$ cat src/rtl/btn_action_repeater_pkg.sv
// Shared definitions for the button action repeater: channel state encoding
// and default timing constants for a 50 MHz clock.
package btn_action_repeater_pkg;

    typedef enum logic [1:0] {
        IDLE   = 2'd0,
        DELAY  = 2'd1,
        REPEAT = 2'd2,
        HELD   = 2'd3
    } chan_state_t;

    localparam int unsigned DEF_DEBOUNCE_CYC = 500000;    // 10 ms
    localparam int unsigned DEF_REPEAT_DELAY = 15000000;  // 300 ms
    localparam int unsigned DEF_REPEAT_RATE  = 5000000;   // 100 ms

endpackage

$ cat src/rtl/btn_action_repeater_channel.sv
// One button: 2-flop synchroniser, debounce counter and press/auto-repeat FSM.
// raw_pulse lags the debounced level rise by one cycle (registered FSM output).
module btn_channel
    import btn_action_repeater_pkg::*;
#(
    parameter int unsigned DEBOUNCE_CYC = DEF_DEBOUNCE_CYC,
    parameter int unsigned REPEAT_DELAY = DEF_REPEAT_DELAY,
    parameter int unsigned REPEAT_RATE  = DEF_REPEAT_RATE,
    parameter bit          REPEAT_EN    = 1'b1
) (
    input  logic clk,
    input  logic rst_n,
    input  logic raw,
    output logic level,
    output logic raw_pulse
);

    localparam int DB_W    = $clog2(DEBOUNCE_CYC + 1);
    localparam int TMR_MAX = (REPEAT_DELAY > REPEAT_RATE) ? REPEAT_DELAY : REPEAT_RATE;
    localparam int TMR_W   = $clog2(TMR_MAX + 1);

    localparam logic [DB_W-1:0]  DB_END    = DB_W'(DEBOUNCE_CYC - 1);
    localparam logic [TMR_W-1:0] DELAY_END = TMR_W'(REPEAT_DELAY - 1);
    localparam logic [TMR_W-1:0] RATE_END  = TMR_W'(REPEAT_RATE - 1);

    logic            sync1;
    logic            sbtn;
    logic [DB_W-1:0] cnt;

    // Level only moves after DEBOUNCE_CYC consecutive cycles of disagreement.
    always_ff @(posedge clk or negedge rst_n) begin
        if (!rst_n) begin
            sync1 <= 1'b0;
            sbtn  <= 1'b0;
            cnt   <= '0;
            level <= 1'b0;
        end else begin
            sync1 <= raw;
            sbtn  <= sync1;
            if (sbtn != level) begin
                if (cnt == DB_END) begin
                    level <= sbtn;
                    cnt   <= '0;
                end else begin
                    cnt <= cnt + 1'b1;
                end
            end else begin
                cnt <= '0;
            end
        end
    end

    chan_state_t      state, state_nx;
    logic [TMR_W-1:0] tmr, tmr_nx;
    logic             pulse_nx;

    always_ff @(posedge clk or negedge rst_n) begin
        if (!rst_n) begin
            state     <= IDLE;
            tmr       <= '0;
            raw_pulse <= 1'b0;
        end else begin
            state     <= state_nx;
            tmr       <= tmr_nx;
            raw_pulse <= pulse_nx;
        end
    end

    always_comb begin
        state_nx = state;
        tmr_nx   = tmr;
        pulse_nx = 1'b0;
        case (state)
            IDLE: begin
                if (level) begin
                    pulse_nx = 1'b1;
                    state_nx = DELAY;
                    tmr_nx   = '0;
                end
            end
            DELAY: begin
                if (!level) begin
                    state_nx = IDLE;
                    tmr_nx   = '0;
                end else if (tmr == DELAY_END) begin
                    tmr_nx = '0;
                    if (REPEAT_EN) begin
                        pulse_nx = 1'b1;
                        state_nx = REPEAT;
                    end else begin
                        state_nx = HELD;
                    end
                end else begin
                    tmr_nx = tmr + 1'b1;
                end
            end
            REPEAT: begin
                if (!level) begin
                    state_nx = IDLE;
                    tmr_nx   = '0;
                end else if (tmr == RATE_END) begin
                    pulse_nx = 1'b1;
                    tmr_nx   = '0;
                end else begin
                    tmr_nx = tmr + 1'b1;
                end
            end
            HELD: begin
                if (!level) state_nx = IDLE;
            end
            default: state_nx = IDLE;
        endcase
    end

endmodule

$ cat src/rtl/btn_action_repeater.sv
// Debounced, auto-repeating button actions plus a chord detector whose pulse
// doubles as reset_game; chord members are silenced until the chord is fully released.
module btn_action_repeater
    import btn_action_repeater_pkg::*;
#(
    parameter int unsigned        NUM_BTN      = 4,
    parameter int unsigned        DEBOUNCE_CYC = DEF_DEBOUNCE_CYC,
    parameter int unsigned        REPEAT_DELAY = DEF_REPEAT_DELAY,
    parameter int unsigned        REPEAT_RATE  = DEF_REPEAT_RATE,
    parameter logic [NUM_BTN-1:0] REPEAT_MASK  = NUM_BTN'(3),
    parameter logic [NUM_BTN-1:0] COMBO_MASK   = NUM_BTN'(3)
) (
    input  logic               clk,
    input  logic               rst_n,
    input  logic [NUM_BTN-1:0] btn_raw,
    output logic [NUM_BTN-1:0] btn_level,
    output logic [NUM_BTN-1:0] action,
    output logic               combo
);

    logic [NUM_BTN-1:0] raw_pulse;

    for (genvar gi = 0; gi < NUM_BTN; gi++) begin : g_ch
        btn_channel #(
            .DEBOUNCE_CYC (DEBOUNCE_CYC),
            .REPEAT_DELAY (REPEAT_DELAY),
            .REPEAT_RATE  (REPEAT_RATE),
            .REPEAT_EN    (REPEAT_MASK[gi])
        ) u_ch (
            .clk       (clk),
            .rst_n     (rst_n),
            .raw       (btn_raw[gi]),
            .level     (btn_level[gi]),
            .raw_pulse (raw_pulse[gi])
        );
    end

    logic combo_lock;
    logic chord_full;
    logic chord_none;

    assign chord_full = ((btn_level & COMBO_MASK) == COMBO_MASK);
    assign chord_none = ((btn_level & COMBO_MASK) == '0);

    // combo and lock register on the same edge as a member's press pulse,
    // so a chord-completing press is masked in the cycle it would appear.
    always_ff @(posedge clk or negedge rst_n) begin
        if (!rst_n) begin
            combo      <= 1'b0;
            combo_lock <= 1'b0;
        end else begin
            combo <= chord_full && !combo_lock;
            if (chord_full && !combo_lock) combo_lock <= 1'b1;
            else if (chord_none)           combo_lock <= 1'b0;
        end
    end

    assign action = raw_pulse & ~(combo_lock ? COMBO_MASK : '0);

endmodule

$ cat config.mk
export PLATFORM = asap7
export DESIGN_NAME = btn_action_repeater
export DESIGN_NICKNAME = d
export VERILOG_FILES = /design/src/rtl/btn_action_repeater_pkg.sv /design/src/rtl/btn_action_repeater_channel.sv /design/src/rtl/btn_action_repeater.sv
export SDC_FILE = /design/constraint.sdc
export NUM_CORES = 1
export LEC_CHECK = 0
export BUFFER_PORTS_ARGS = -buffer_cell BUFx3_ASAP7_75t_R
export CAP_MARGIN = 10
export CORE_MARGIN = 1
export CORE_UTILIZATION = 45
export CORNER = TC
export DETAILED_ROUTE_END_ITERATION = 7
export PLACE_DENSITY = 0.62
export RECOVER_POWER = 100
export SLEW_MARGIN = 40
export SYNTH_ARGS = -nofsm -noshare
export SYNTH_HDL_FRONTEND = slang
export SYNTH_SLANG_ARGS = --single-unit
$ cat constraint.sdc
# times in ps, capacitances in fF
create_clock -name clk -period 520 [get_ports clk]
set_input_delay 26 -clock clk [delete_from_list [all_inputs] [get_ports clk]]
set_output_delay 26 -clock clk [all_outputs]
set_load 2 [all_outputs]
Word level (Yosys, flattened, before mapping)
Cells that the tools add are included.

Register bits: 198. Latch bits: 0. RAM bits: 0. Memory bits (read-only): 0. Output and inout port bits: 9. Logic and storage cells: 184. Memories: 0.

$add $sub $neg: 8. Multiply operators: 0. Div/mod/pow operators: 0. $lt $le $gt $ge: 0. Eq/ne operators: 41. Shift-type cells: 0. Muxes and demuxes: 75. Bitwise logic cells: 2. Reductions and logical operators: 28.

Operators with widths (number): $mux W24 (20); $pmux W24 S3 (4); $mux W19 (8); $add A24 B1 Y24 const B (4); $eq A24 B23 Y1 const B (4); $eq A24 B24 Y1 const B (4); $add A19 B1 Y19 const B (4); $eq A19 B19 Y1 const B (4); $mux W2 (17); $pmux W2 S3 (4); $eq A2 B2 Y1 const B (9); $mux W1 (18); $reduce_and A2 Y1 (8); $ne A3 B3 Y1 const B (4); $reduce_and A3 Y1 (4); $reduce_bool A3 Y1 (4); $eq A2 B1 Y1 const B (4); $logic_not A2 Y1 (4); $ne A2 B1 Y1 const B (4); $ne A2 B2 Y1 const B (4); $reduce_or A2 Y1 (4); $pmux W1 S3 (2); $and A4 B4 Y4 (1); $logic_not A4 Y1 (1); 6 further kinds (10).

Logic depth before layout (Yosys ltp)
Gate-level depths: netlist of the first run.

Word-level depth: 4. Mapped depth: 8. Mapped depth without buffers: 6.

Cells and area by module
A second synthesis of the first run with hierarchy kept.

Cell total of the unflattened synthesis: 1044. Area, all modules: 165.906 um^2.

By module, submodules not included: btn_channel (g_ch[0].u_ch ...) (times used 2, cells an instance 258, area an instance 41.786 um^2, seq. area each 18.575 um^2); btn_channel (g_ch[3].u_ch) (times used 1, cells an instance 265, area an instance 43.026 um^2, seq. area each 18.575 um^2); btn_channel (g_ch[2].u_ch) (times used 1, cells an instance 252, area an instance 37.879 um^2, seq. area each 18.575 um^2); btn_action_repeater (times used 1, cells an instance 11, area an instance 1.429 um^2, seq. area each 0.758 um^2).

Worst setup path before layout of the first run
Ideal clock, no wire load.

Path kind: register -> register. Start point: register g_ch[0].u_ch.cnt[0]. End point: register g_ch[0].u_ch.cnt[18]. Arrival time: 357.3 ps. Data required time: 501.3 ps. Slack: 143.9 ps. Stages on the path, launching flop included: 7. Period minus slack after synthesis: 376.1 ps. Path through: DFFASRHQNx1 -> OR5x1 -> OR5x1 -> OR4x1 -> OR4x1 -> XOR2x2 -> AND2x2.

Cells in the longest elaborated chain, start to end: 3. Elaborated cells on any way between the ends: 4.

RTL lines: start, declared (line btn_action_repeater_channel.sv:28) `logic [DB_W-1:0] cnt;`; start signal, assigned (line btn_action_repeater_channel.sv:45) `cnt <= cnt + 1'b1;`; $add A19 B1 Y19 or $eq A19 B19 Y1 (tied branches) (line btn_action_repeater_channel.sv:45, btn_action_repeater_channel.sv:41); $mux W19 (*) (line btn_action_repeater_channel.sv:41) `if (cnt == DB_END) begin`; $mux W19 (*) (line btn_action_repeater_channel.sv:40) `if (sbtn != level) begin`.

Every way passes the cells marked *; elsewhere a longest branch is shown, timed or not. A chain may end at the register's enable or synchronous reset.

Final worst setup path of the first run
Start point: register g_ch[0].u_ch.level. End point: register g_ch[0].u_ch.tmr[17].

Cells in the longest elaborated chain, start to end: 2. Elaborated cells on any way between the ends: 5.

RTL lines: start, declared (line btn_action_repeater_channel.sv:14) `output logic level,`; start signal, assigned (line btn_action_repeater_channel.sv:42) `level <= sbtn;`; $mux W24, or another cell as far along (line btn_action_repeater_channel.sv:98) `if (!level) begin`; $pmux W24 S3 or $reduce_and A2 Y1 (tied branches); end signal, assigned (line btn_action_repeater_channel.sv:64) `tmr <= tmr_nx;`; end, declared (line btn_action_repeater_channel.sv:54) `logic [TMR_W-1:0] tmr, tmr_nx;`.

Parallel ways exist; a longest one is shown, timed or not.

==> results.cfg, run 1 <==
[critical_path]
path_common_cell = OR3x1
crit_chain = AND3x1, OR4x1, OR3x1, OR3x1, XOR2x2, AND2x2
r2r-start = g_ch[0].u_ch.level
worstPathRequired_ps = 587
cpLargestDelayFamily = simple AND/OR/NAND/NOR gates
arrival_ps = 468
worstPathMaxFanout = 10
critPathCaptureType = register
startpoint = g_ch[0].u_ch.level
slowest_stage = DFFASRHQNx1
setup.worst_path.start_class = register
cp_slowest_stage_delay_ps = 92
path_buf_inv = 0
worst-setup-path-type = reg -> reg

[final_layout]
num_antenna_cells = 0
nets = 1188
layout_common_cells = 198 x DFFASRHQNx1, 198 x TIEHIx1, 118 x AND3x1, 88 x NAND2x1, 81 x OR3x1
area_growth_pct = 13.2
drive_above_1_share = 0.225
fillers = 1669

[clocking]
cts_max_level = 4
cts_resized = 0
cts.sinks = 198
cts_tree = done
clk_pin_slew_ps = 24
root_buffer = BUFx4
cts_setup_buffers = 0
cts_buffers = 17
clk-insertion-delay-late_ps = 90
clockBufferDepth = 2

[grt]
grt_overflow_total = 0
grt_pass1_vias = 8215
grt_pass1_wl_um = 3820
grt_max_degree = 53
grt_use_total = 0.0700

[drt]
routed_wl_um = 2280
vias = 9092
remaining_drc_errors = 0
antenna_left = 0
drtIter0Drc = 269
avgRoutedWirePerCell_um = 1.72
via_per_inst = 6.85
drt_pre_antenna_iters = 4

[floorplanning]
die_h_um = 20.1
num_rows = 66
die-area_um2 = 403
core-area_um2 = 321
ioPinCount = 15
die_x_um = 20.1
start_util = 0.457

[timing]
fin_setup_tns_ps = 0
hold_violations = 0
fmax_ghz = 2.50
finalWorstPathRequiredPeriod_ps = 401
finalCritPeriodShare = 0.770
clock_skew_ps = 8.51
maxSlewHeadroom = 0.251
maxSlewViolCount = 0
setup_viol = 0
rsz0062_at_grt = false
tightest_slew_ps = 240

[pwr]
ir_drop_mv = 1.70
power.density_mw_per_mm2 = 3840
power.total_mw = 0.639
p_leak_nw = 115

[yosys]
ys_async_sr_fraction = 1.00
ys.flop_type = DFFASRHQNx1
yosys_warnings = 1
syn_area_um2 = 147
yosysUniqueCellTypes = 31
postSynthAreaPerCell_um2 = 0.154
synth_seq_cells = 198
syn_inst = 955
ys_seq_area_frac = 0.511

[placement]
io_buffer_count = 14
hpwl_um = 1560
place_congestion = 0.533

[status]
status = completed

[worst_hold_path]
hold_class = in -> reg
worstHoldStart = btn_raw[3]

[flow_run]
max-cap-violations = 0
[state kept, by name, summed over array words and instances (netlist names)]
register,count
combo,1
g_ch.u_ch.cnt,76
g_ch.u_ch.state,8
g_ch.u_ch.sync1,4
g_ch.u_ch.sbtn,4
combo_lock,1
g_ch.u_ch.tmr,96
g_ch.u_ch.level,4
g_ch.u_ch.raw_pulse,4
[Yosys cell counts (13+ instances only)]
cell | instances | share of area
AND2x2 | 66 | 0.039
OA21x2 | 13 | 0.0090
AND4x1 | 17 | 0.012
AND3x1 | 118 | 0.070
BUFx2 | 29 | 0.014
OR5x1 | 29 | 0.023
NAND2x1 | 88 | 0.052
NOR2x1 | 19 | 0.011
DFFASRHQNx1 | 198 | 0.51
XOR2x2 | 46 | 0.050
OR2x2 | 46 | 0.027
INVx1 | 69 | 0.021
OR4x1 | 54 | 0.038
XNOR2x2 | 17 | 0.019
OR3x1 | 81 | 0.048
OAI21x1 | 34 | 0.027
[power by group]
group          switching (mW)  internal, mW  total (mW)  leakage [nW]
logic                  0.0244       0.00837      0.0329          79.8
clock network           0.188         0.162       0.350          7.44
registers             0.00349         0.253       0.256          28.2
[kinds of logic (layout without fill, tap and decap cells)]
| group | count (synthesis) | in the layout | synth area share |
|---|---|---|---|
| buffers and inverters | 99 | 142 | 0.0355 |
| adder cells (fa/ha/maj) | 1 | 1 | 0.000894 |
| other | 1 | 198 | 0.000298 |
| AND/OR/NAND/NOR | 528 | 528 | 0.331 |
| AO/OA/AOI/OAI | 65 | 65 | 0.0525 |
| XOR/XNOR | 63 | 63 | 0.0688 |
| flip-flops | 198 | 198 | 0.511 |
[metal layers]
metal  vias up  track usage  routed length [um]
M1        3556            -                   -
M2        5249        0.175                 997
M3         266        0.138                1140
M4          21       0.0182                 112
M5           0       0.0127                  24
M6           0            0                   0
M7           -            0                   0
[per-stage QoR]
step | instance area (um2) | hold WS [ps] | util | worst slack, ps | cells
global route | 166 | 2.04 | 0.517 | 112 | 1327
global placement | 159 | 30.0 | 0.494 | 135 | 1270
finish | 166 | 6.80 | 0.517 | 119 | 1327
detailed placement | 160 | 30.1 | 0.496 | 129 | 1272
CTS | 167 | 0.701 | 0.520 | 123 | 1326
floorplan | 155 | 4.84 | - | 144 | 1152
[area by class of cell]
class | count | area [um2] | area share
flip-flops and latches | 198 | 75.1 | 0.452
multi-input cells | 657 | 66.5 | 0.400
tie cells | 198 | 8.66 | 0.0521
well taps | 132 | 3.85 | 0.0232
clock buffers | 18 | 3.57 | 0.0215
repair buffers | 41 | 3.02 | 0.0182
inverters | 69 | 3.02 | 0.0182
clock inverters | 14 | 2.48 | 0.0149
[repair_timing]
item,in CTS,in global routing
endpoints found under the setup margin,0,0
hold endpoints to repair,162,1
hold buffers,22,1
[worst paths after layout]
path | slack, ps | end | depth (start not counted)
min reg2reg | 43 | g_ch[3].u_ch.sbtn | 1
max reg2reg | 119 | g_ch[0].u_ch.tmr[17] | 6
max | 119 | g_ch[0].u_ch.tmr[17] | 6
min | 7 | g_ch[3].u_ch.sync1 | 5
min in group asynchronous | 12 | g_ch[0].u_ch.tmr[14] | 5
max in group asynchronous | 246 | g_ch[2].u_ch.tmr[9] | 7
[worst min-delay path, cell delays in order]
cell and delay, ps:
BUFx2 15, BUFx2 17, BUFx2 17, BUFx2 17, BUFx2 17
No activity file was read; power rests on OpenSTA's default activity.
==> run 2, diff against run 1 <==
--- a/config.mk
+++ b/config.mk
@@ -11,7 +11,7 @@
 export CORE_UTILIZATION = 45
 export CORNER = TC
 export DETAILED_ROUTE_END_ITERATION = 7
-export PLACE_DENSITY = 0.62
+export PLACE_DENSITY = 0.64
 export RECOVER_POWER = 100
 export SLEW_MARGIN = 40
 export SYNTH_ARGS = -nofsm -noshare
==> constraint.sdc (replaced) <==
# times in ps, capacitances in fF
create_clock -name clk -period 348 [get_ports clk]
set_input_delay 17.4 -clock clk [delete_from_list [all_inputs] [get_ports clk]]
set_output_delay 17.4 -clock clk [all_outputs]
set_load 2 [all_outputs]
==> results.cfg, run 2 (synthesis results as in run 1) <==
[critical_path]
path_buf_inv = 1
setup.worst_path.start_class = register
path_common_cell = OR4x1
worstPathRequired_ps = 417
cpLargestDelayFamily = simple AND/OR/NAND/NOR gates
worstPathMaxFanout = 5
r2r_setup_slack_ps = 3
cp_slowest_stage_delay_ps = 62
slowest_stage = DFFASRHQNx1
crit_chain = OR4x1, OR4x1, OR5x1, BUFx6f, OR3x1, XOR2x2, AND2x2
worst-setup-path-type = reg -> reg
critPathCaptureType = register
arrival_ps = 415
worst-path-stages = 7
reg2reg_depth = 7

[grt]
use_m4 = 0.0174
grt_max_degree = 75
grt_pass1_vias = 8965
grt_pass1_wl_um = 4100
use_m2 = 0.183
top_usage_layer = M2
grt_use_total = 0.0753
grt_overflow_total = 0
m3_usage = 0.154

[final_layout]
final_cell_area_um2 = 176
multiInputGateArea_um2 = 66.5
ff_latch_area_um2 = 75.1
largest_reg_flops = 96
area_growth_pct = 19.5
top_regs = g_ch.u_ch.tmr (96), g_ch.u_ch.cnt (76), g_ch.u_ch.state (8)
nets = 1293
fillers = 1692
layout_common_cells = 198 x DFFASRHQNx1, 198 x TIEHIx1, 118 x AND3x1, 88 x NAND2x1, 80 x OR3x1
regMostFlops = g_ch.u_ch.tmr
num_antenna_cells = 0
drive_above_1_share = 0.288
fin_cells = 1432

[drt]
routed_wl_um = 2430
wl_m3_um = 1240
via_per_inst = 6.75
drtIter0Drc = 213
vias = 9673
drt_pre_antenna_iters = 4
antenna_left = 0
remaining_drc_errors = 0
wl_m2_um = 1030
avgRoutedWirePerCell_um = 1.70
route.m4.wl_um = 134

[timing]
hold_violations = 0
rsz0062_at_grt = true
maxSlewHeadroom = -0.104
maxSlewViolCount = 75
fmax_ghz = 2.90
finalWorstPathRequiredPeriod_ps = 345
setup_viol = 0
finalCritPeriodShare = 0.992
setup_ws_ps = 2.86
clock_skew_ps = 6.97
tightest_slew_ps = 353

[placement]
pre_cts_ws_ps = 4.57
io_buffer_count = 14
place_congestion = 0.550
placed_cells = 1363
post_dp_cell_area_um2 = 167
hpwl_um = 1690

[worst_hold_path]
hold_class = in -> reg
hold_path_depth = 6

[clocking]
clockBufferDepth = 2
clk-insertion-delay-late_ps = 89
root_buffer = BUFx4
cts.sinks = 198
clk_pin_slew_ps = 19
cts_tree = done
cts_buffers = 17
cts_max_level = 4

[flow_run]
max-cap-violations = 0

[floorplanning]
die_h_um = 20.1
die-area_um2 = 403
start_util = 0.457
core-area_um2 = 321
die_x_um = 20.1
num_rows = 66
ioPinCount = 15

[pwr]
power.density_mw_per_mm2 = 5450
p_leak_nw = 135
ir_drop_mv = 3.02

[status]
violations = slew limit
status = finished with violations
## run 2: cell type report
cell class                 instances  area share
timing repair buffer             146      0.0672
sequential                       198       0.428
inverter                          69      0.0172
tie                              198      0.0493
clock inverter                    14      0.0174
clock buffer                      18      0.0202
multi-input combinational        657       0.379
tap                              132      0.0219
## run 2: worst register-to-register path, stage delays in order (launching register included)
cell         delay, ps
DFFASRHQNx1         62
OR4x1               50
OR4x1               46
OR5x1               59
BUFx6f              26
OR3x1               32
XOR2x2              35
AND2x2              19
## run 2: final timing paths
check | endpoint | startpoint
worst max-delay path | g_ch[3].u_ch.tmr[18] | g_ch[3].u_ch.tmr[1]
worst min register to register | g_ch[2].u_ch.sbtn | g_ch[2].u_ch.sync1
worst min-delay path | g_ch[1].u_ch.sync1 | btn_raw[1]
max in group asynchronous | g_ch[1].u_ch.sync1 | rst_n
min in group asynchronous | g_ch[2].u_ch.level | rst_n
worst max register to register | g_ch[3].u_ch.tmr[18] | g_ch[3].u_ch.tmr[1]
## run 2: timing repair
item | CTS | global route
hold buffers | 26 | 0
endpoints found under the setup margin | 2 | 5
pin swaps | 2 | 11
hold endpoints to repair | 78 | 0
setup buffers | 1 | 10
## run 2: power by group
| part | leakage [nW] | switching (mW) | internal (mW) |
|---|---|---|---|
| logic | 99.0 | 0.0401 | 0.0160 |
| clock network | 7.33 | 0.280 | 0.240 |
| registers | 28.2 | 0.00277 | 0.378 |
| total | 135 | 0.323 | 0.633 |
## run 2: metal layers
metal	part of all wire	up-vias
M3	0.51	319
M1	-	3766
M2	0.42	5562
M7	0	-
M4	0.055	26
M6	0	0
M5	0.012	0
## run 2: stage by stage
step | power, mW | util | TNS, ps | hold slack (ps)
final | 0.956 | 0.546 | 0 | 13.6
after global routing | 0.988 | 0.546 | -17.3 | 6.48
after CTS | 0.968 | 0.547 | 0 | 7.07
after detailed placement | 0.444 | 0.520 | 0 | 21.5
after global placement | 0.444 | 0.520 | 0 | 21.6
after floorplan | 0.422 | - | -56.9 | -3.76
